This run uses the IHP SG13G2 PDK with a modified .lib file. The gates' delay, capacitance and power values were changed, so the results differ from those of the original IHP SG13G2. The other PDK files (.lef, .gds, wire RC) are unchanged.

## config.mk

```make
export PLATFORM = ihp-sg13g2
export DESIGN_NAME = controle_linha_vedacao
export DESIGN_NICKNAME = d
export VERILOG_FILES = /design/src/rtl/controle_linha_vedacao_pkg.sv /design/src/rtl/controle_linha_vedacao_temporizador_estado.sv /design/src/rtl/controle_linha_vedacao.sv
export SDC_FILE = /design/constraint.sdc
export NUM_CORES = 1
export LEC_CHECK = 0
export BUFFER_PORTS_ARGS = -buffer_cell sg13g2_buf_2
export CORE_MARGIN = 25
export CORE_UTILIZATION = 40
export CTS_BUF_LIST = sg13g2_buf_4
export DETAILED_ROUTE_END_ITERATION = 12
export GPL_TIMING_DRIVEN = 1
export LIB_FILES = /design/modified/sg13g2_stdcell_typ_1p20V_25C.lib
export SKIP_LAST_GASP = 1
export SYNTH_ARGS = -nofsm -noshare
export SYNTH_HDL_FRONTEND = slang
export SYNTH_SLANG_ARGS = --single-unit
```

## constraint.sdc

```tcl
create_clock -name CLOCK -period 1.91 [get_ports CLOCK]
set_input_delay 0.0955 -clock CLOCK [delete_from_list [all_inputs] [get_ports CLOCK]]
set_output_delay 0.0955 -clock CLOCK [all_outputs]
set_load 0.005 [all_outputs]
```

## src/rtl/controle_linha_vedacao_pkg.sv

```systemverilog
`default_nettype none
// ============================================================================
// controle_linha_vedacao_pkg
// State codes and default timings shared by the bottling/corking station.
// Revision: 1.0
// ============================================================================
package controle_linha_vedacao_pkg;

    typedef enum logic [3:0] {
        PARADO        = 4'd0,
        TRANSPORTE    = 4'd1,
        ENCHIMENTO    = 4'd2,
        AGUARDA_ROLHA = 4'd3,
        VEDACAO       = 4'd4,
        LIBERA        = 4'd5,
        CONTA         = 4'd6,
        LOTE_COMPLETO = 4'd7,
        ERRO          = 4'd8
    } estado_t;

    localparam int c_TEMPO_VEDACAO_PADRAO      = 20;
    localparam int c_TIMEOUT_ENCHIMENTO_PADRAO = 200;
    localparam int c_TEMPO_CONTA_PADRAO        = 2;

    function automatic int maximo3(input int a, input int b, input int c);
        int m;
        m = (a > b) ? a : b;
        return (m > c) ? m : c;
    endfunction

endpackage
`default_nettype wire

```

## src/rtl/controle_linha_vedacao_temporizador_estado.sv

```systemverilog
`default_nettype none
// ============================================================================
// temporizador_estado
// Saturating up-counter with synchronous clear and terminal-count compare.
// Revision: 1.0
// ============================================================================
module temporizador_estado #(
    parameter int LARGURA = 8
) (
    input  logic               clk,
    input  logic               rst,
    input  logic               i_limpa,
    input  logic               i_habilita,
    input  logic [LARGURA-1:0] i_limite,
    output logic [LARGURA-1:0] o_contagem,
    output logic               o_fim
);

    logic [LARGURA-1:0] r_contagem;

    always_ff @(posedge clk) begin
        if (rst || i_limpa) begin
            r_contagem <= '0;
        end else if (i_habilita && (r_contagem != {LARGURA{1'b1}})) begin
            r_contagem <= r_contagem + 1'b1;
        end
    end

    assign o_contagem = r_contagem;
    assign o_fim      = (r_contagem == i_limite);

endmodule
`default_nettype wire

```

## src/rtl/controle_linha_vedacao.sv

```systemverilog
`default_nettype none
// ============================================================================
// controle_linha_vedacao
// Per-bottle sequencer for conveyor, fill valve and corking press (Moore FSM).
// Revision: 1.0
// ============================================================================
module controle_linha_vedacao
    import controle_linha_vedacao_pkg::*;
#(
    parameter int TEMPO_VEDACAO      = c_TEMPO_VEDACAO_PADRAO,
    parameter int TIMEOUT_ENCHIMENTO = c_TIMEOUT_ENCHIMENTO_PADRAO,
    parameter int TEMPO_CONTA        = c_TEMPO_CONTA_PADRAO
) (
    input  logic       CLOCK,
    input  logic       RESET,
    input  logic       LIGA,
    input  logic       SENSOR_POSICAO,
    input  logic       SENSOR_NIVEL,
    input  logic       ROLHA_DISPONIVEL,
    input  logic       ALARME_SEM_ROLHA,
    input  logic       LIMITE_DUZIAS,
    output logic       MOTOR_ESTEIRA,
    output logic       VALVULA_ENCHIMENTO,
    output logic       ATUADOR_VEDACAO,
    output logic       DECREMENTA_ROLHA,
    output logic       INCREMENTA_GARRAFA,
    output logic       LED_ALARME,
    output logic [3:0] ESTADO
);

    localparam int LARGURA_TIMER =
        $clog2(maximo3(TIMEOUT_ENCHIMENTO, TEMPO_VEDACAO, TEMPO_CONTA) + 1);
    localparam logic [LARGURA_TIMER-1:0] c_PENULTIMO_VEDACAO =
        (TEMPO_VEDACAO >= 2) ? LARGURA_TIMER'(TEMPO_VEDACAO - 2) : '0;

    estado_t                  r_estado;
    estado_t                  w_prox;
    logic                     r_motor;
    logic                     r_valvula;
    logic                     r_atuador;
    logic                     r_decrementa;
    logic                     r_incrementa;
    logic                     r_led;
    logic [LARGURA_TIMER-1:0] w_contagem;
    logic [LARGURA_TIMER-1:0] w_limite;
    logic                     w_fim;
    logic                     w_limpa;
    logic                     w_ultimo_vedacao;

    always_comb begin
        w_limite = '0;
        case (r_estado)
            ENCHIMENTO: w_limite = LARGURA_TIMER'(TIMEOUT_ENCHIMENTO - 1);
            VEDACAO:    w_limite = LARGURA_TIMER'(TEMPO_VEDACAO - 1);
            CONTA:      w_limite = LARGURA_TIMER'(TEMPO_CONTA - 1);
            default:    w_limite = '0;
        endcase
    end

    temporizador_estado #(
        .LARGURA (LARGURA_TIMER)
    ) u_temporizador (
        .clk        (CLOCK),
        .rst        (RESET),
        .i_limpa    (w_limpa),
        .i_habilita (1'b1),
        .i_limite   (w_limite),
        .o_contagem (w_contagem),
        .o_fim      (w_fim)
    );

    always_comb begin
        w_prox = r_estado;
        case (r_estado)
            PARADO:
                if (LIGA && !LIMITE_DUZIAS && !ALARME_SEM_ROLHA) w_prox = TRANSPORTE;
            TRANSPORTE:
                if (SENSOR_POSICAO) w_prox = ENCHIMENTO;
                else if (!LIGA)     w_prox = PARADO;
            ENCHIMENTO:
                if (SENSOR_NIVEL) w_prox = AGUARDA_ROLHA;
                else if (w_fim)   w_prox = ERRO;
            AGUARDA_ROLHA:
                if (ROLHA_DISPONIVEL)      w_prox = VEDACAO;
                else if (ALARME_SEM_ROLHA) w_prox = ERRO;
            VEDACAO:
                if (w_fim) w_prox = LIBERA;
            LIBERA:
                if (!SENSOR_POSICAO) w_prox = CONTA;
            CONTA:
                if (w_fim) begin
                    if (LIMITE_DUZIAS) w_prox = LOTE_COMPLETO;
                    else if (LIGA)     w_prox = TRANSPORTE;
                    else               w_prox = PARADO;
                end
            LOTE_COMPLETO, ERRO:
                if (!LIGA) w_prox = PARADO;
            default:
                w_prox = PARADO;
        endcase
    end

    assign w_limpa = (w_prox != r_estado);

    // Outputs are registered, so the press pulse is decoded from the timer value the next cycle will hold.
    always_comb begin
        if (r_estado == VEDACAO) begin
            w_ultimo_vedacao = (w_prox == VEDACAO) && (w_contagem == c_PENULTIMO_VEDACAO);
        end else begin
            w_ultimo_vedacao = (w_prox == VEDACAO) && (TEMPO_VEDACAO == 1);
        end
    end

    always_ff @(posedge CLOCK) begin
        if (RESET) begin
            r_estado     <= PARADO;
            r_motor      <= 1'b0;
            r_valvula    <= 1'b0;
            r_atuador    <= 1'b0;
            r_decrementa <= 1'b0;
            r_incrementa <= 1'b0;
            r_led        <= 1'b0;
        end else begin
            r_estado     <= w_prox;
            r_motor      <= (w_prox == TRANSPORTE) || (w_prox == LIBERA);
            r_valvula    <= (w_prox == ENCHIMENTO);
            r_atuador    <= (w_prox == VEDACAO);
            r_decrementa <= w_ultimo_vedacao;
            r_incrementa <= (w_prox == CONTA) && (r_estado != CONTA);
            r_led        <= (w_prox == ERRO);
        end
    end

    assign MOTOR_ESTEIRA      = r_motor;
    assign VALVULA_ENCHIMENTO = r_valvula;
    assign ATUADOR_VEDACAO    = r_atuador;
    assign DECREMENTA_ROLHA   = r_decrementa;
    assign INCREMENTA_GARRAFA = r_incrementa;
    assign LED_ALARME         = r_led;
    assign ESTADO             = r_estado;

endmodule
`default_nettype wire

```

## ihp-sg13g2_excerpts/config.mk

```make
# Some lines of ihp-sg13g2/config.mk
# The design's config.mk overrides what is set with ?=.
export DONT_USE_CELLS += \
sg13g2_lgcp_1 \
sg13g2_sighold \
sg13g2_slgcp_1 \
sg13g2_dfrbp_2
export MIN_ROUTING_LAYER    ?= Metal2
export MAX_ROUTING_LAYER    ?= Metal5
```

## ihp-sg13g2_excerpts/tech.lef

```lef
# Some lines of ihp-sg13g2/lef/sg13g2_tech.lef
LAYER Metal1
  TYPE ROUTING ;
  DIRECTION HORIZONTAL ;
  PITCH 0.42 ;
  WIDTH 0.16 ;
END Metal1
LAYER Metal2
  TYPE ROUTING ;
  DIRECTION VERTICAL ;
  PITCH 0.48 ;
  WIDTH 0.20 ;
END Metal2
LAYER Metal3
  TYPE ROUTING ;
  DIRECTION HORIZONTAL ;
  PITCH 0.42 ;
  WIDTH 0.20 ;
END Metal3
LAYER Metal4
  TYPE ROUTING ;
  DIRECTION VERTICAL ;
  PITCH 0.48 ;
  WIDTH 0.20 ;
END Metal4
LAYER Metal5
  TYPE ROUTING ;
  DIRECTION HORIZONTAL ;
  PITCH 0.42 ;
  WIDTH 0.20 ;
END Metal5
# Some lines of ihp-sg13g2/lef/sg13g2_stdcell.lef
SITE CoreSite
  CLASS CORE ;
  SIZE 0.48 BY 3.78 ;
END CoreSite
```

## ihp-sg13g2_excerpts/setRC.tcl

```tcl
# Some lines of ihp-sg13g2/setRC.tcl
# kohm/um and pF/um, for estimates until the routed wires are extracted.
set_layer_rc -layer Metal2 -resistance 2.53519E-03 -capacitance 1.69121E-04
set_layer_rc -layer Metal3 -resistance 1.54329E-03 -capacitance 1.82832E-04
set_layer_rc -layer Metal4 -resistance 6.31424E-04 -capacitance 1.66454E-04
set_layer_rc -layer Metal5 -resistance 6.84051E-04 -capacitance 8.57431E-05
set_wire_rc -signal -resistance 2.07259E-03 -capacitance 1.73072E-04
set_wire_rc -clock -resistance 2.48603E-03 -capacitance 1.44812E-04
```

## ihp-sg13g2_excerpts/modified/cells.lib

```liberty
/* modified .lib: these are not the original PDK's values */
/* An excerpt, not the whole library; the values are the modified ones that the flow read. Cells:
   for some kinds of gate, the type with the most total area after synthesis of run 1. Some cells of
   the worst setup path after layout of run 1 are included. Some of that path's arcs have their
   delay table, with only the index points near the path's slews and loads. The other tables are
   samples, cut to their first index points. Other cells, attributes and tables are omitted. */
/* /design/modified/sg13g2_stdcell_typ_1p20V_25C.lib (modified) */
library (sg13g2_stdcell_typ_1p20V_25C) {
  delay_model : table_lookup;
  capacitive_load_unit (1,pf);
  leakage_power_unit : "1pW";
  time_unit : "1ns";
  voltage_unit : "1V";
  input_threshold_pct_fall : 50;
  input_threshold_pct_rise : 50;
  nom_voltage : 1.2;
  output_threshold_pct_fall : 50;
  output_threshold_pct_rise : 50;
  slew_lower_threshold_pct_fall : 20;
  slew_lower_threshold_pct_rise : 20;
  slew_upper_threshold_pct_fall : 80;
  slew_upper_threshold_pct_rise : 80;
  power_lut_template (POWER_7x7ds1) {
    variable_1 : input_transition_time;
    variable_2 : total_output_net_capacitance;
  }
  lu_table_template (TIMING_DELAY_7x7ds1) {
    variable_1 : input_net_transition;
    variable_2 : total_output_net_capacitance;
  }
  power_lut_template (passive_POWER_7x1ds1) {
    variable_1 : input_transition_time;
  }
  cell (sg13g2_a21oi_1) {
    area : 9.072;
    cell_leakage_power : 140.807;
    pin (Y) {
      direction : "output";
      function : "!((A1*A2)+B1)";
      max_capacitance : 0.3;
      internal_power () {
        related_pin : "B1";
        rise_power (POWER_7x7ds1) {
          index_1 ("0.0186, 0.0966");
          index_2 ("0.001, 0.0234");
          values ( \
            "0.00196225, 0.00235377", \
            "0.00191024, 0.00213601" \
          );
        }
      }
    }
    pin (A1) {
      direction : "input";
      capacitance : 0.0037674;
    }
    pin (A2) {
      direction : "input";
      capacitance : 0.00381186;
    }
    pin (B1) {
      direction : "input";
      capacitance : 0.00359786;
    }
  }
  cell (sg13g2_a21oi_2) {
    area : 14.5152;
    pin (Y) {
      direction : "output";
      function : "!((A1*A2)+B1)";
      max_capacitance : 0.6;
      timing () {
        related_pin : "A2";
        timing_sense : negative_unate;
        timing_type : combinational;
        cell_fall (TIMING_DELAY_7x7ds1) {
          index_1 ("0.0966, 0.174");
          index_2 ("0.001, 0.0468, 0.078");
          values ( \
            "0.0886236, 0.226152, 0.30955", \
            "0.111761, 0.267778, 0.354626" \
          );
        }
      }
    }
    pin (A1) {
      direction : "input";
      capacitance : 0.0072663;
    }
    pin (A2) {
      direction : "input";
      capacitance : 0.00760035;
    }
    pin (B1) {
      direction : "input";
      capacitance : 0.00705014;
    }
  }
  cell (sg13g2_and4_1) {
    area : 14.5152;
    cell_leakage_power : 224.825;
    pin (X) {
      direction : "output";
      function : "(A*B*C*D)";
      max_capacitance : 0.3;
      timing () {
        related_pin : "A";
        timing_sense : positive_unate;
        timing_type : combinational;
        cell_rise (TIMING_DELAY_7x7ds1) {
          index_1 ("0.0186, 0.0966, 0.174");
          index_2 ("0.001, 0.0234");
          values ( \
            "0.119472, 0.206483", \
            "0.151053, 0.238784", \
            "0.176846, 0.26554" \
          );
        }
      }
    }
    pin (A) {
      direction : "input";
      capacitance : 0.00303331;
    }
    pin (B) {
      direction : "input";
      capacitance : 0.00319461;
    }
    pin (C) {
      direction : "input";
      capacitance : 0.00318872;
    }
    pin (D) {
      direction : "input";
      capacitance : 0.00319891;
    }
  }
  cell (sg13g2_buf_2) {
    area : 9.072;
    pin (X) {
      direction : "output";
      function : "A";
      max_capacitance : 0.6;
      timing () {
        related_pin : "A";
        timing_sense : positive_unate;
        timing_type : combinational;
        cell_rise (TIMING_DELAY_7x7ds1) {
          index_1 ("0.0186, 0.0966, 0.174");
          index_2 ("0.001, 0.0468, 0.078");
          values ( \
            "0.0790563, 0.177945, 0.239653", \
            "0.131847, 0.232259, 0.2939", \
            "0.166004, 0.268505, 0.33024" \
          );
        }
      }
    }
    pin (A) {
      direction : "input";
      capacitance : 0.00233114;
    }
  }
  cell (sg13g2_buf_8) {
    area : 23.5872;
    cell_leakage_power : 1537.77;
    pin (X) {
      direction : "output";
      function : "A";
      max_capacitance : 2.4;
    }
    pin (A) {
      direction : "input";
      capacitance : 0.00762354;
    }
  }
  cell (sg13g2_dfrbpq_1) {
    area : 48.9888;
    cell_leakage_power : 678.986;
    pin (Q) {
      direction : "output";
      function : "IQ";
      max_capacitance : 0.3;
    }
    pin (CLK) {
      direction : "input";
      capacitance : 0.0034898;
      internal_power () {
        rise_power (passive_POWER_7x1ds1) {
          index_1 ("0.0186, 0.0966, 0.174");
          values ( \
            "0.0082851, 0.00799537, 0.00801517" \
          );
        }
      }
    }
    pin (D) {
      direction : "input";
      capacitance : 0.00178872;
    }
    pin (RESET_B) {
      direction : "input";
      capacitance : 0.00640919;
    }
    ff (IQ,IQN) {
      clear : "RESET_B'";
      clocked_on : "CLK";
      next_state : "D";
    }
  }
  cell (sg13g2_dfrbpq_2) {
    area : 50.8032;
    pin (Q) {
      direction : "output";
      function : "IQ";
      max_capacitance : 0.6;
      timing () {
        related_pin : "CLK";
        timing_sense : non_unate;
        timing_type : rising_edge;
        cell_rise (TIMING_DELAY_7x7ds1) {
          index_1 ("0.0186, 0.0966");
          index_2 ("0.001, 0.0468");
          values ( \
            "0.256243, 0.366045", \
            "0.313693, 0.423481" \
          );
        }
      }
    }
    pin (CLK) {
      direction : "input";
      capacitance : 0.00350162;
    }
    pin (D) {
      direction : "input";
      capacitance : 0.00179333;
    }
    pin (RESET_B) {
      direction : "input";
      capacitance : 0.00646471;
    }
    ff (IQ,IQN) {
      clear : "RESET_B'";
      clocked_on : "CLK";
      next_state : "D";
    }
  }
  cell (sg13g2_inv_1) {
    area : 5.4432;
    cell_leakage_power : 88.2045;
    pin (Y) {
      direction : "output";
      function : "!(A)";
      max_capacitance : 0.3;
      timing () {
        related_pin : "A";
        timing_sense : negative_unate;
        timing_type : combinational;
        cell_rise (TIMING_DELAY_7x7ds1) {
          index_1 ("0.0186, 0.0966");
          index_2 ("0.001, 0.0234, 0.039");
          values ( \
            "0.0238551, 0.0984804, 0.148639", \
            "0.0462067, 0.14776, 0.199917" \
          );
        }
      }
    }
    pin (A) {
      direction : "input";
      capacitance : 0.00375636;
    }
  }
  cell (sg13g2_nand2_1) {
    area : 7.2576;
    cell_leakage_power : 137.305;
    pin (Y) {
      direction : "output";
      function : "!(A*B)";
      max_capacitance : 0.3;
    }
    pin (A) {
      direction : "input";
      capacitance : 0.00352083;
    }
    pin (B) {
      direction : "input";
      capacitance : 0.00363331;
    }
  }
  cell (sg13g2_nand2b_2) {
    area : 14.5152;
    pin (Y) {
      direction : "output";
      function : "!(!A_N*B)";
      max_capacitance : 0.6;
      timing () {
        related_pin : "B";
        timing_sense : negative_unate;
        timing_type : combinational;
        cell_fall (TIMING_DELAY_7x7ds1) {
          index_1 ("0.0186, 0.0966");
          index_2 ("0.001, 0.0468");
          values ( \
            "0.0283214, 0.132969", \
            "0.0500049, 0.175487" \
          );
        }
      }
    }
    pin (A_N) {
      direction : "input";
      capacitance : 0.00268361;
    }
    pin (B) {
      direction : "input";
      capacitance : 0.00685111;
    }
  }
  cell (sg13g2_nor3_1) {
    area : 9.072;
    cell_leakage_power : 157.84;
    pin (Y) {
      direction : "output";
      function : "!(A+B+C)";
      max_capacitance : 0.3;
      timing () {
        related_pin : "A";
        timing_sense : negative_unate;
        timing_type : combinational;
        cell_rise (TIMING_DELAY_7x7ds1) {
          index_1 ("0.0186, 0.0966, 0.174");
          index_2 ("0.001, 0.0234");
          values ( \
            "0.0959583, 0.344503", \
            "0.127925, 0.37873", \
            "0.147339, 0.405854" \
          );
        }
      }
      internal_power () {
        related_pin : "C";
        rise_power (POWER_7x7ds1) {
          index_1 ("0.0186, 0.0966");
          index_2 ("0.001, 0.0234");
          values ( \
            "0.00330499, 0.00366853", \
            "0.00315479, 0.00342985" \
          );
        }
      }
    }
    pin (A) {
      direction : "input";
      capacitance : 0.00349274;
    }
    pin (B) {
      direction : "input";
      capacitance : 0.00350582;
    }
    pin (C) {
      direction : "input";
      capacitance : 0.00336256;
    }
  }
  cell (sg13g2_o21ai_1) {
    area : 9.072;
    cell_leakage_power : 189.96;
    pin (Y) {
      direction : "output";
      function : "!((A1+A2)*B1)";
      max_capacitance : 0.3;
      timing () {
        related_pin : "A2";
        timing_sense : negative_unate;
        timing_type : combinational;
        cell_rise (TIMING_DELAY_7x7ds1) {
          index_1 ("0.0186, 0.0966");
          index_2 ("0.001, 0.0234");
          values ( \
            "0.0637473, 0.235837", \
            "0.0958082, 0.274671" \
          );
        }
      }
    }
    pin (A1) {
      direction : "input";
      capacitance : 0.0032704;
    }
    pin (A2) {
      direction : "input";
      capacitance : 0.00324038;
    }
    pin (B1) {
      direction : "input";
      capacitance : 0.00311334;
    }
  }
  cell (sg13g2_or4_1) {
    area : 14.5152;
    cell_leakage_power : 163.824;
    pin (X) {
      direction : "output";
      function : "(A+B+C+D)";
      max_capacitance : 0.3;
      timing () {
        related_pin : "B";
        timing_sense : positive_unate;
        timing_type : combinational;
        cell_fall (TIMING_DELAY_7x7ds1) {
          index_1 ("0.0186, 0.0966, 0.174");
          index_2 ("0.001, 0.0234");
          values ( \
            "0.250228, 0.370196", \
            "0.286834, 0.407019", \
            "0.314167, 0.435193" \
          );
        }
      }
    }
    pin (A) {
      direction : "input";
      capacitance : 0.00269136;
    }
    pin (B) {
      direction : "input";
      capacitance : 0.00259704;
    }
    pin (C) {
      direction : "input";
      capacitance : 0.00256297;
    }
    pin (D) {
      direction : "input";
      capacitance : 0.00247758;
    }
  }
  cell (sg13g2_tiehi) {
    area : 7.2576;
    cell_leakage_power : 73.1633;
    pin (L_HI) {
      direction : "output";
      function : "1";
    }
  }
  cell (sg13g2_xor2_1) {
    area : 14.5152;
    cell_leakage_power : 219.932;
    pin (X) {
      direction : "output";
      function : "(A^B)";
      max_capacitance : 0.3;
      timing () {
        related_pin : "A";
        timing_sense : non_unate;
        timing_type : combinational;
        cell_rise (TIMING_DELAY_7x7ds1) {
          index_1 ("0.0186, 0.0966");
          index_2 ("0.001, 0.0234");
          values ( \
            "0.106882, 0.347014", \
            "0.158958, 0.407256" \
          );
        }
      }
    }
    pin (A) {
      direction : "input";
      capacitance : 0.00620489;
    }
    pin (B) {
      direction : "input";
      capacitance : 0.00554646;
    }
  }
}
```

The following results are with the modified .lib, not the original.
Cells and area after synthesis of run 1, for the excerpt's cell types
- cells by type (cell type ; count ; total area (um2)):
    dfrbpq_1 ; 17 ; 832.8
    nor3_1 ; 16 ; 145.2
    a21oi_1 ; 11 ; 99.8
    nand2_1 ; 10 ; 72.6
    buf_8 ; 3 ; 70.8
    o21ai_1 ; 7 ; 63.5
    and4_1 ; 3 ; 43.5
    xor2_1 ; 3 ; 43.5
    or4_1 ; 2 ; 29.0
    inv_1 ; 5 ; 27.2
    buf_2 ; 2 ; 18.1
    a21oi_2 ; 1 ; 14.5
    nand2b_2 ; 1 ; 14.5
    tiehi ; 1 ; 7.3
    other types (22) ; 65 ; 718.5
    all cells ; 147 ; 2200.8

Slew, load and delay along the final worst setup path of run 1
Loads are pin plus wire capacitance. Wire resistance can move a delay away from a plain table lookup.
- path kind: register to register
- clock arrival at the launching flip-flop: 0.2745 ns
- arcs (cell type ; arc ; transitions ; input wire delay (ns) ; slew at the input (ns) ; output load (pF) ; cell delay (ns) ; arrival at the output (ns)):
    dfrbpq_2 ; CLK to Q ; rise to rise ; 0.0000 ; 0.0605 ; 0.0246 ; 0.3435 ; 0.6180
    buf_2 ; A to X ; rise to rise ; 0.0004 ; 0.0942 ; 0.0087 ; 0.1471 ; 0.7655
    nand2b_2 ; B to Y ; rise to fall ; 0.0001 ; 0.0452 ; 0.0184 ; 0.0781 ; 0.8436
    o21ai_1 ; A2 to Y ; fall to rise ; 0.0002 ; 0.0707 ; 0.0128 ; 0.1785 ; 1.0223
    a21oi_2 ; A2 to Y ; rise to fall ; 0.0001 ; 0.1738 ; 0.0096 ; 0.1408 ; 1.1632
    or4_1 ; B to X ; fall to fall ; 0.0001 ; 0.1120 ; 0.0095 ; 0.3380 ; 1.5014
    a221oi_1 ; A1 to Y ; fall to rise ; 0.0001 ; 0.0849 ; 0.0048 ; 0.2128 ; 1.7143
    buf_2 ; A to X ; rise to rise ; 0.0000 ; 0.1655 ; 0.0196 ; 0.2036 ; 1.9179
    and4_1 ; A to X ; rise to rise ; 0.0004 ; 0.0764 ; 0.0039 ; 0.1542 ; 2.0725
- data arrival time: 2.0726 ns
- required time: 2.0037 ns
- path slack: -0.0688 ns

The following results are with the modified .lib, not the original.
==> results of run 1 <==
registers in the layout, indices dropped and copies added, names as in the netlist:
signal,cells
u_temporizador.o_contagem,8
ESTADO,3
ATUADOR_VEDACAO,1
DECREMENTA_ROLHA,1
INCREMENTA_GARRAFA,1
LED_ALARME,1
MOTOR_ESTEIRA,1
VALVULA_ENCHIMENTO,1
area by class of cell:
| class | count | share of cell area, % |
|---|---|---|
| clock buffers | 5 | 2.509 |
| clock inverters | 3 | 0.5646 |
| inverters | 6 | 1.192 |
| multi-input cells | 112 | 42.22 |
| flip-flops and latches | 17 | 29.05 |
| tie cells | 17 | 4.266 |
| repair buffers | 65 | 20.20 |
cell families (layout without fill, tap and decap cells):
group / count (synthesis) / in the layout / share of synthesized area [%]
compound gates: 29 / 29 / 14.10
xor+xnor: 4 / 4 / 2.638
buf+inv: 17 / 79 / 10.31
flops: 17 / 17 / 37.84
other cells: 1 / 17 / 0.3298
simple gates: 79 / 79 / 34.79
stage by stage:
step | util [%] | setup TNS (ps) | power (W) | setup slack [ps] | cells
floorplan | - | 0 | 0.0004788 | 10.73 | 163
global placement | 48.92 | -25.51 | 0.0005086 | -25.51 | 205
detailed placement | 48.92 | -870.1 | 0.0005127 | -117.8 | 205
CTS | 53.25 | -75.21 | 0.0007619 | -75.21 | 221
global route | 54.83 | -1413 | 0.0008050 | -195.2 | 225
finish | 54.83 | -237.1 | 0.0007662 | -68.81 | 225
where the power goes:
| part | total (W) | internal, W | switching, W |
|---|---|---|---|
| clock network | 0.000226 | 0.000130 | 0.0000955 |
| logic | 0.000156 | 0.0000747 | 0.0000811 |
| registers | 0.000385 | 0.000374 | 0.0000111 |
layout by cell type, fill, tap and decap left out, types with 7 or more instances in the layout:
master,instances
buf_1,36
buf_2,23
tiehi,17
dfrbpq_1,13
a21oi_1,10
nand2_1,10
nor3_1,9
nor2_1,8
inv_1,8
buf_4,8
o21ai_1,7
nor3_2,7
critical path: stages, from the launching register on:
cell	delay [ps]
dfrbpq_2	340
buf_2	150
nand2b_2	80
o21ai_1	180
a21oi_2	140
or4_1	340
a221oi_1	210
buf_2	200
and4_1	150
layer usage:
layer   global-route usage (%)  vias up  share of wire [%]
Metal4                  0.6853        0                 10
Metal2                   12.37      584                 52
Metal5                       0        -                  0
Metal1                       -      678                  -
Metal3                   6.244       76                 37
worst max-delay path by stage:
stage | slack [ps] | endpoint | cells past startpoint | from
after floorplan | 10 | VALVULA_ENCHIMENTO$_SDFF_PP0_ | 7 | ESTADO[2]$_SDFF_PP0_
after global placement | -30 | VALVULA_ENCHIMENTO$_SDFF_PP0_ | 6 | ESTADO[1]$_SDFF_PP0_
after detailed placement | -120 | VALVULA_ENCHIMENTO$_SDFF_PP0_ | 6 | ESTADO[2]$_SDFF_PP0_
after CTS | -80 | VALVULA_ENCHIMENTO$_SDFF_PP0_ | 7 | ESTADO[2]$_SDFF_PP0_
after global routing | -200 | VALVULA_ENCHIMENTO$_SDFF_PP0_ | 8 | ESTADO[2]$_SDFF_PP0_
final | -70 | VALVULA_ENCHIMENTO$_SDFF_PP0_ | 8 | ESTADO[2]$_SDFF_PP0_
what timing repair did:
item                       CTS  global route
setup buffers                8             4
setup endpoints to repair   13            13
gates resized for setup     12            11
pin swaps                   13            14
==> impl_metrics.json, run 1 <==
{
  "status": "finished, violations left",
  "violations": "negative setup slack",
  "drc_errors": 0,
  "gp_congestion": 0.5026,
  "drtPass1Iterations": 4,
  "yosysTopAreaCell": "dfrbpq_1",
  "power_leakage_nw": 224.2,
  "routed_via_density": 5.947,
  "grt_start_max_net_pins": 9,
  "fp.dieH_um": 124.2,
  "ant_nets": 0,
  "synthFlopType": "dfrbpq_1",
  "hold_viol": 0,
  "nets": 232,
  "yosysUniqueCellTypes": 36,
  "wl_metal3_um": 1906,
  "drtIter0Drc": 83,
  "clk_pin_slew_ps": 60,
  "min_period_over_period_pct": 103.6,
  "diodes": 0,
  "worstSetupPathType": "flip-flop to flip-flop",
  "drive_above_1_share_pct": 25.78,
  "clkSinkCount": 17,
  "synth.yosys.seq_area_share_pct": 37.84,
  "area_delta_synth_final_pct": 31.41,
  "core-area_mm2": 0.005274,
  "routed-via-count": 1338,
  "hold-path-endpoint": "INCREMENTA_GARRAFA$_SDFF_PP0_",
  "worstSetupEndpointType": "flip-flop",
  "synthesis.instances": 147,
  "cts_tree": "done",
  "multiInputGateArea_mm2": 0.001221,
  "ioPinCount": 18,
  "clock_skew_ps": 4.767,
  "place_area_mm2": 0.002580,
  "cts_buffer_depth": 2,
  "wire_per_inst_um": 22.61,
  "whs_path_depth": 2,
  "r2r-start": "ESTADO[2]$_SDFF_PP0_",
  "rsz0062_at_grt": "true",
  "ys_top_cells_by_count": "dfrbpq_1, nor3_1, a21oi_1, nand2_1, nor2_1",
  "worstMarginPinSlew_ps": 336.5,
  "finalMaxSlewViolations": 0,
  "start_util_pct": 41.73,
  "syn_area_mm2": 0.002201,
  "worst_slack_ps": -68.81,
  "regArea_um2": 840.1,
  "max_freq_mhz": 505.4,
  "htreeDepth": 2,
  "tap_cells": 0,
  "power_density_mw_per_mm2": 264.9,
  "startpoint_type": "flip-flop",
  "rrSetupSlack_ps": -70,
  "min_period_ps": 1979,
  "post-synth-top-count-cell": "dfrbpq_1",
  "r2r_cells": 8,
  "vdd_ir_drop_max_uv": 1684,
  "worst_hold_path_type": "input pin to flip-flop",
  "grt_pass1_vias": 1264,
  "fp.dieW_um": 124.2,
  "rows": 19,
  "wl_metal4_um": 529,
  "port_buffers": 17,
  "ys_ff_latch": 17,
  "clockRootBuffer": "buf_4",
  "die-area_mm2": 0.01542,
  "critPathRequiredTime_ps": 2000,
  "holdWs_ps": 78.03,
  "critPathMaxFanout": 5,
  "globalRouteOverflowTotal": 0,
  "r2r-end": "VALVULA_ENCHIMENTO$_SDFF_PP0_",
  "stdcell_area_mm2": 0.002892,
  "drv_fanout": 0,
  "hpwl_um": 3858,
  "synth.avg_cell_area_um2": 14.97,
  "clk_latency_ps": 270,
  "wl_metal2_um": 2651,
  "synthTopCellsByArea": "dfrbpq_1, nor3_1, a21oi_1, nand2_1, nor2_1",
  "min_from": "SENSOR_POSICAO",
  "slew_headroom_pct": 86.58,
  "crit_arrival_ps": 2070,
  "finalWirelength_um": 5087,
  "finalSetupViolCount": 7,
  "cts-buffers-inserted": 5,
  "synth_warnings": 1,
  "cap_viol_max_count": 0,
  "grt_antenna_before_repair": 0,
  "n_fill_cell": 297,
  "grt.total_usage_pct": 4.619,
  "grt_pass1_wl_um": 7948,
  "cts.hold.buffers_added": 0,
  "synth_top_area_share_pct": 37.84
}
Note: power is estimated with default switching activity, not from simulation.
==> inputs of run 2 (changes only) <==
--- a/config.mk
+++ b/config.mk
@@ -6,6 +6,7 @@
 export NUM_CORES = 1
 export LEC_CHECK = 0
 export BUFFER_PORTS_ARGS = -buffer_cell sg13g2_buf_2
+export CORE_ASPECT_RATIO = 1.25
 export CORE_MARGIN = 25
 export CORE_UTILIZATION = 40
 export CTS_BUF_LIST = sg13g2_buf_4
The following results are with the modified .lib, not the original.
==> run 2 against run 1 <==
The run still ends with negative setup slack unresolved. Largest power group unchanged. Clock skew increased by 5.0 ps. Core utilization rose by 1.9 points. Sequential cell count unchanged. Highest routed layer is now Metal5.
==> impl_metrics.json, run 2 (synthesis results as in run 1) <==
{
  "critPathRequiredTime_ps": 1960,
  "worst_slack_ps": -108.4,
  "grt_start_max_net_pins": 9,
  "hold_viol": 0,
  "start_util_pct": 42.16,
  "vdd_ir_drop_max_uv": 4990,
  "largest_reg_flops": 8,
  "area_delta_synth_final_pct": 34.63,
  "cts-buffers-inserted": 5,
  "cts_buffer_depth": 2,
  "drive_above_1_share_pct": 27.27,
  "grt_pass1_wl_um": 7689,
  "cts_tree": "done",
  "worst_hold_path_type": "input pin to flip-flop",
  "startpoint_type": "flip-flop",
  "diodes": 0,
  "clock_skew_ps": 9.800,
  "fp.dieW_um": 116.3,
  "rows": 21,
  "violations": "negative setup slack",
  "power_density_mw_per_mm2": 263.9,
  "stdcell_area_mm2": 0.002963,
  "worstSetupEndpointType": "flip-flop",
  "crit_arrival_ps": 2070,
  "clockRootBuffer": "buf_4",
  "utilization_pct": 56.76,
  "wire_per_inst_um": 22.83,
  "finalWirelength_um": 5273,
  "drtIter0Drc": 105,
  "holdWs_ps": 60.65,
  "rsz0062_at_grt": "true",
  "worstSetupPathType": "flip-flop to flip-flop",
  "drc_errors": 0,
  "grt_antenna_before_repair": 0,
  "critPathMaxFanout": 8,
  "routed_via_density": 5.926,
  "cap_viol_max_count": 0,
  "cts.hold.buffers_added": 0,
  "grt.total_usage_pct": 4.388,
  "status": "finished, violations left",
  "htreeDepth": 2,
  "min_period_over_period_pct": 105.7,
  "mostFrequentLayoutCell": "buf_1",
  "drv_fanout": 0,
  "slew_headroom_pct": 88.09,
  "n_fill_cell": 304,
  "max_freq_mhz": 495.4,
  "gp_congestion": 0.4667,
  "finalMaxSlewViolations": 0,
  "globalRouteOverflowTotal": 0,
  "nets": 238,
  "place_area_mm2": 0.002580,
  "ioPinCount": 18,
  "hpwl_um": 3745,
  "routed-via-count": 1369,
  "fp.dieH_um": 132.9,
  "clk_latency_ps": 280,
  "core-area_mm2": 0.005220,
  "port_buffers": 17,
  "tap_cells": 0,
  "finalSetupViolCount": 10,
  "grt_pass1_vias": 1222,
  "most-common-layout-cells": "buf_1, buf_2, tiehi, dfrbpq_1, nand2_1",
  "die-area_mm2": 0.01547,
  "worstMarginPinSlew_ps": 298.6,
  "ant_nets": 0,
  "min_period_ps": 2018,
  "drtPass1Iterations": 4,
  "clk_pin_slew_ps": 70,
  "power_leakage_nw": 210.0,
  "clkSinkCount": 17
}
[run 2: per-layer routing]
metal,wire [um],GRT usage (%),part of all wire [%],vias up
Metal5,4,0,0.076,-
Metal4,361,0.1207,6.8,2
Metal3,1903,5.924,36,72
Metal2,3003,12.34,57,607
Metal1,-,-,-,688
[run 2: what timing repair did]
item	in CTS	in global routing
endpoints found under the setup margin	12	14
setup buffers	12	6
pin swaps	5	15
resized for setup	9	18
[run 2: final timing paths]
kind | start | to | slack (ps) | cells after the start
max | ESTADO[1]$_SDFF_PP0_ | u_temporizador.o_contagem[5]$_SDFFE_PP0P_ | -110 | 8
min | SENSOR_POSICAO | INCREMENTA_GARRAFA$_SDFF_PP0_ | 60 | 2
max reg2reg | ESTADO[1]$_SDFF_PP0_ | u_temporizador.o_contagem[5]$_SDFFE_PP0P_ | -110 | 8
min reg2reg | u_temporizador.o_contagem[7]$_SDFFE_PP0P_ | u_temporizador.o_contagem[7]$_SDFFE_PP0P_ | 570 | 2
[run 2: stage by stage]
stage	total power [W]	setup TNS (ps)	cells	worst slack [ps]
final	0.0007821	-572.5	231	-108.4
after global routing	0.0008152	-1410	231	-194.7
after CTS	0.0007573	-43.26	227	-19.44
after detailed placement	0.0005123	-1086	207	-127.4
after global placement	0.0005109	-941.7	207	-117.5
after floorplan	0.0004788	0	163	10.73
[run 2: layout make-up]
class	count	area (um^2)	share of cell area (%)
clock buffer	5	72.58	2.449
clock inverter	3	16.33	0.5511
inverter	6	34.47	1.164
multi-input combinational	112	1268	42.80
sequential	17	840.1	28.35
tie	17	123.4	4.164
timing repair buffer	71	607.8	20.51
[run 2: power by group]
group,switching (W),internal (W)
clock network,0.000105,0.000130
registers,0.0000129,0.000373
logic,0.0000847,0.0000761
[run 2: critical path, stage by stage, from the launching register on]
cell and delay [ps]:
dfrbpq_2 360, buf_8 150, buf_1 110, nand2_1 50
nand3_1 100, a22oi_1 180, nor4_1 130, or4_2 500
nor4_2 220
==> inputs of run 3 (changes only) <==
--- a/config.mk
+++ b/config.mk
@@ -5,7 +5,10 @@
 export SDC_FILE = /design/constraint.sdc
 export NUM_CORES = 1
 export LEC_CHECK = 0
+export ABC_AREA = 1
 export BUFFER_PORTS_ARGS = -buffer_cell sg13g2_buf_2
+export CELL_PAD_IN_SITES_DETAIL_PLACEMENT = 1
+export CELL_PAD_IN_SITES_GLOBAL_PLACEMENT = 1
 export CORE_ASPECT_RATIO = 1.25
 export CORE_MARGIN = 25
 export CORE_UTILIZATION = 40
@@ -13,6 +16,7 @@
 export DETAILED_ROUTE_END_ITERATION = 12
 export GPL_TIMING_DRIVEN = 1
 export LIB_FILES = /design/modified/sg13g2_stdcell_typ_1p20V_25C.lib
+export PLACE_DENSITY_LB_ADDON = 0.1
 export SKIP_LAST_GASP = 1
 export SYNTH_ARGS = -nofsm -noshare
 export SYNTH_HDL_FRONTEND = slang
The following results are with the modified .lib, not the original.
==> run 3 against run 2 <==
The flow now finishes without violations. Sequential share of layout area up 2.2 points. Sequential cell count did not move. First-iteration DRC count is 48% lower. Global-route usage rose by 0.19 points. Wire length is 6.8% lower. Critical endpoint is now u_temporizador.o_contagem[3]$_SDFFE_PP0P_.
==> impl_metrics.json, run 3 <==
{
  "drive_above_1_share_pct": 27.97,
  "power_density_mw_per_mm2": 250.5,
  "fp.dieH_um": 132.1,
  "synthFlopType": "dfrbpq_1",
  "power_w": 0.0006899,
  "htreeDepth": 2,
  "wire_per_inst_um": 20.82,
  "drc_errors": 0,
  "rsz0062_at_grt": "true",
  "clk_pin_slew_ps": 60,
  "cts_tree": "done",
  "drtPass1Iterations": 4,
  "ioPinCount": 18,
  "yosysUniqueCellTypes": 22,
  "tap_cells": 0,
  "critPathRequiredTime_ps": 2000,
  "crit_arrival_ps": 1990,
  "routed-via-count": 1211,
  "post-synth-top-count-cell": "nand2_1",
  "min_period_over_period_pct": 99.37,
  "cts-buffers-inserted": 5,
  "clkSinkCount": 17,
  "startpoint_type": "flip-flop",
  "nets": 243,
  "hold_viol": 0,
  "stdcell_area_mm2": 0.002754,
  "min_period_ps": 1898,
  "mostFrequentLayoutCell": "buf_1",
  "n_fill_cell": 416,
  "cap_viol_max_count": 0,
  "clockRootBuffer": "buf_4",
  "holdWs_ps": 6.067,
  "syn_area_mm2": 0.002157,
  "slew_headroom_pct": 88.81,
  "rrSetupSlack_ps": 10,
  "routed_via_density": 5.131,
  "hpwl_um": 3863,
  "worstMarginPinSlew_ps": 280.5,
  "power_leakage_nw": 182.2,
  "drv_fanout": 0,
  "synth.avg_cell_area_um2": 12.84,
  "ys_ff_latch": 17,
  "fp.dieW_um": 115.7,
  "rows": 21,
  "cts_buffer_depth": 2,
  "synthesis.instances": 168,
  "globalRouteOverflowTotal": 0,
  "finalWirelength_um": 4913,
  "area_delta_synth_final_pct": 27.67,
  "clock_skew_ps": 7.008,
  "ys_top_cells_by_count": "nand2_1, inv_1, nand3_1, dfrbpq_1, nor2_1",
  "ant_nets": 0,
  "place_area_mm2": 0.002477,
  "most-common-layout-cells": "buf_1, inv_1, nand2_1, nand3_1, buf_2",
  "synth_top_area_share_pct": 38.60,
  "status": "completed",
  "grt_start_max_net_pins": 9,
  "synthTopCellsByArea": "dfrbpq_1, nand2_1, nand3_1, inv_1, nor2b_2",
  "worstSetupEndpointType": "flip-flop",
  "diodes": 0,
  "core-area_mm2": 0.005144,
  "die-area_mm2": 0.01528,
  "critPathMaxFanout": 8,
  "grt_pass1_vias": 1187,
  "worst_hold_path_type": "input pin to flip-flop",
  "stdcell_count": 236,
  "max_freq_mhz": 526.9,
  "finalMaxSlewViolations": 0,
  "drtIter0Drc": 55,
  "synth.yosys.seq_area_share_pct": 38.60,
  "dpl.cell_count": 213,
  "cts.hold.buffers_added": 0,
  "yosysTopAreaCell": "dfrbpq_1",
  "grt_antenna_before_repair": 0,
  "vdd_ir_drop_max_uv": 2984,
  "worstSetupPathType": "flip-flop to flip-flop",
  "clk_latency_ps": 280,
  "start_util_pct": 41.94,
  "port_buffers": 17,
  "largest_reg_flops": 8,
  "grt.total_usage_pct": 4.576,
  "grt_pass1_wl_um": 7747,
  "gp_congestion": 0.4845,
  "finalSetupViolCount": 0,
  "synth_warnings": 1
}
-- run 3: cell types whose count changed after synthesis, sizes merged, moves of 5 or more --
| cell | before | now |
|---|---|---|
| buf | 11 | 5 |
| nor2b | 5 | 10 |
| nor2 | 10 | 20 |
| nor3 | 16 | 2 |
| nand2 | 11 | 35 |
| a21o | 5 | 0 |
| and2 | 5 | 0 |
| a21oi | 12 | 1 |
| nand3 | 4 | 20 |
| inv | 6 | 28 |
| nor4 | 6 | 0 |
| nand4 | 3 | 10 |
-- run 3: critical path: stages, from the launching register on --
cell and delay (ps):
dfrbpq_2 340, buf_1 120, nor2_1 240, nand4_1 190
nand2_1 70, nand2_1 70, nand3b_1 60, inv_1 70
nand3_1 60, nand2_1 70, nand2_1 50, nand3_1 110
buf_8 180, nor2b_2 60
-- run 3: layer usage --
metal	global-route usage (%)	vias up	routed length [um]
Metal1	-	666	-
Metal2	14.33	524	3222
Metal3	5.185	21	1554
Metal4	0	0	136
Metal5	0	-	0
-- run 3: cell families after synthesis --
logic type | after synthesis | synth area share (%)
xor+xnor | 3 | 2.019
other cells | 1 | 0.3364
buf+inv | 33 | 11.69
simple gates | 105 | 43.57
flops | 17 | 38.60
compound gates | 9 | 3.785
-- run 3: worst paths after layout --
check                                                          startpoint                                   endpoint  cells after the start
worst min register to register  u_temporizador.o_contagem[4]$_SDFFE_PP0P_                DECREMENTA_ROLHA$_SDFF_PP0_                      2
worst min-delay path                                                RESET              INCREMENTA_GARRAFA$_SDFF_PP0_                      2
worst max register to register                      LED_ALARME$_SDFF_PP0_  u_temporizador.o_contagem[3]$_SDFFE_PP0P_                     13
worst max-delay path                                LED_ALARME$_SDFF_PP0_  u_temporizador.o_contagem[3]$_SDFFE_PP0P_                     13
-- run 3: final cells by class --
class | count | area [um^2] | share of cell area, %
Sequential cell | 17 | 841.9 | 30.57
Inverter | 28 | 163.3 | 5.929
Tie cell | 17 | 123.4 | 4.480
Timing Repair Buffer | 49 | 413.7 | 15.02
Clock inverter | 3 | 16.33 | 0.5929
Clock buffer | 5 | 72.58 | 2.635
Multi-Input combinational cell | 117 | 1123 | 40.78
-- run 3: what timing repair did --
action	in CTS	in global routing
resized for setup	6	19
pin swaps	1	15
hold endpoints to repair	0	0
setup buffers	0	17
gates cloned	0	0
setup endpoints to repair	10	13
-- run 3: power breakdown --
part,switching (W),internal (W)
logic,0.0000520,0.0000368
registers,0.00000512,0.000368
clock network,0.0000981,0.000130
-- run 3: metrics by stage --
stage / TNS, ps / util [%] / setup slack, ps
after floorplan: 0 / - / 155.1
after global placement: -473.1 / 48.15 / -63.22
after detailed placement: -413.3 / 48.15 / -60.37
after CTS: 0 / 50.12 / 4.112
after global routing: -1613 / 53.55 / -169.8
final: 0 / 53.55 / 11.95
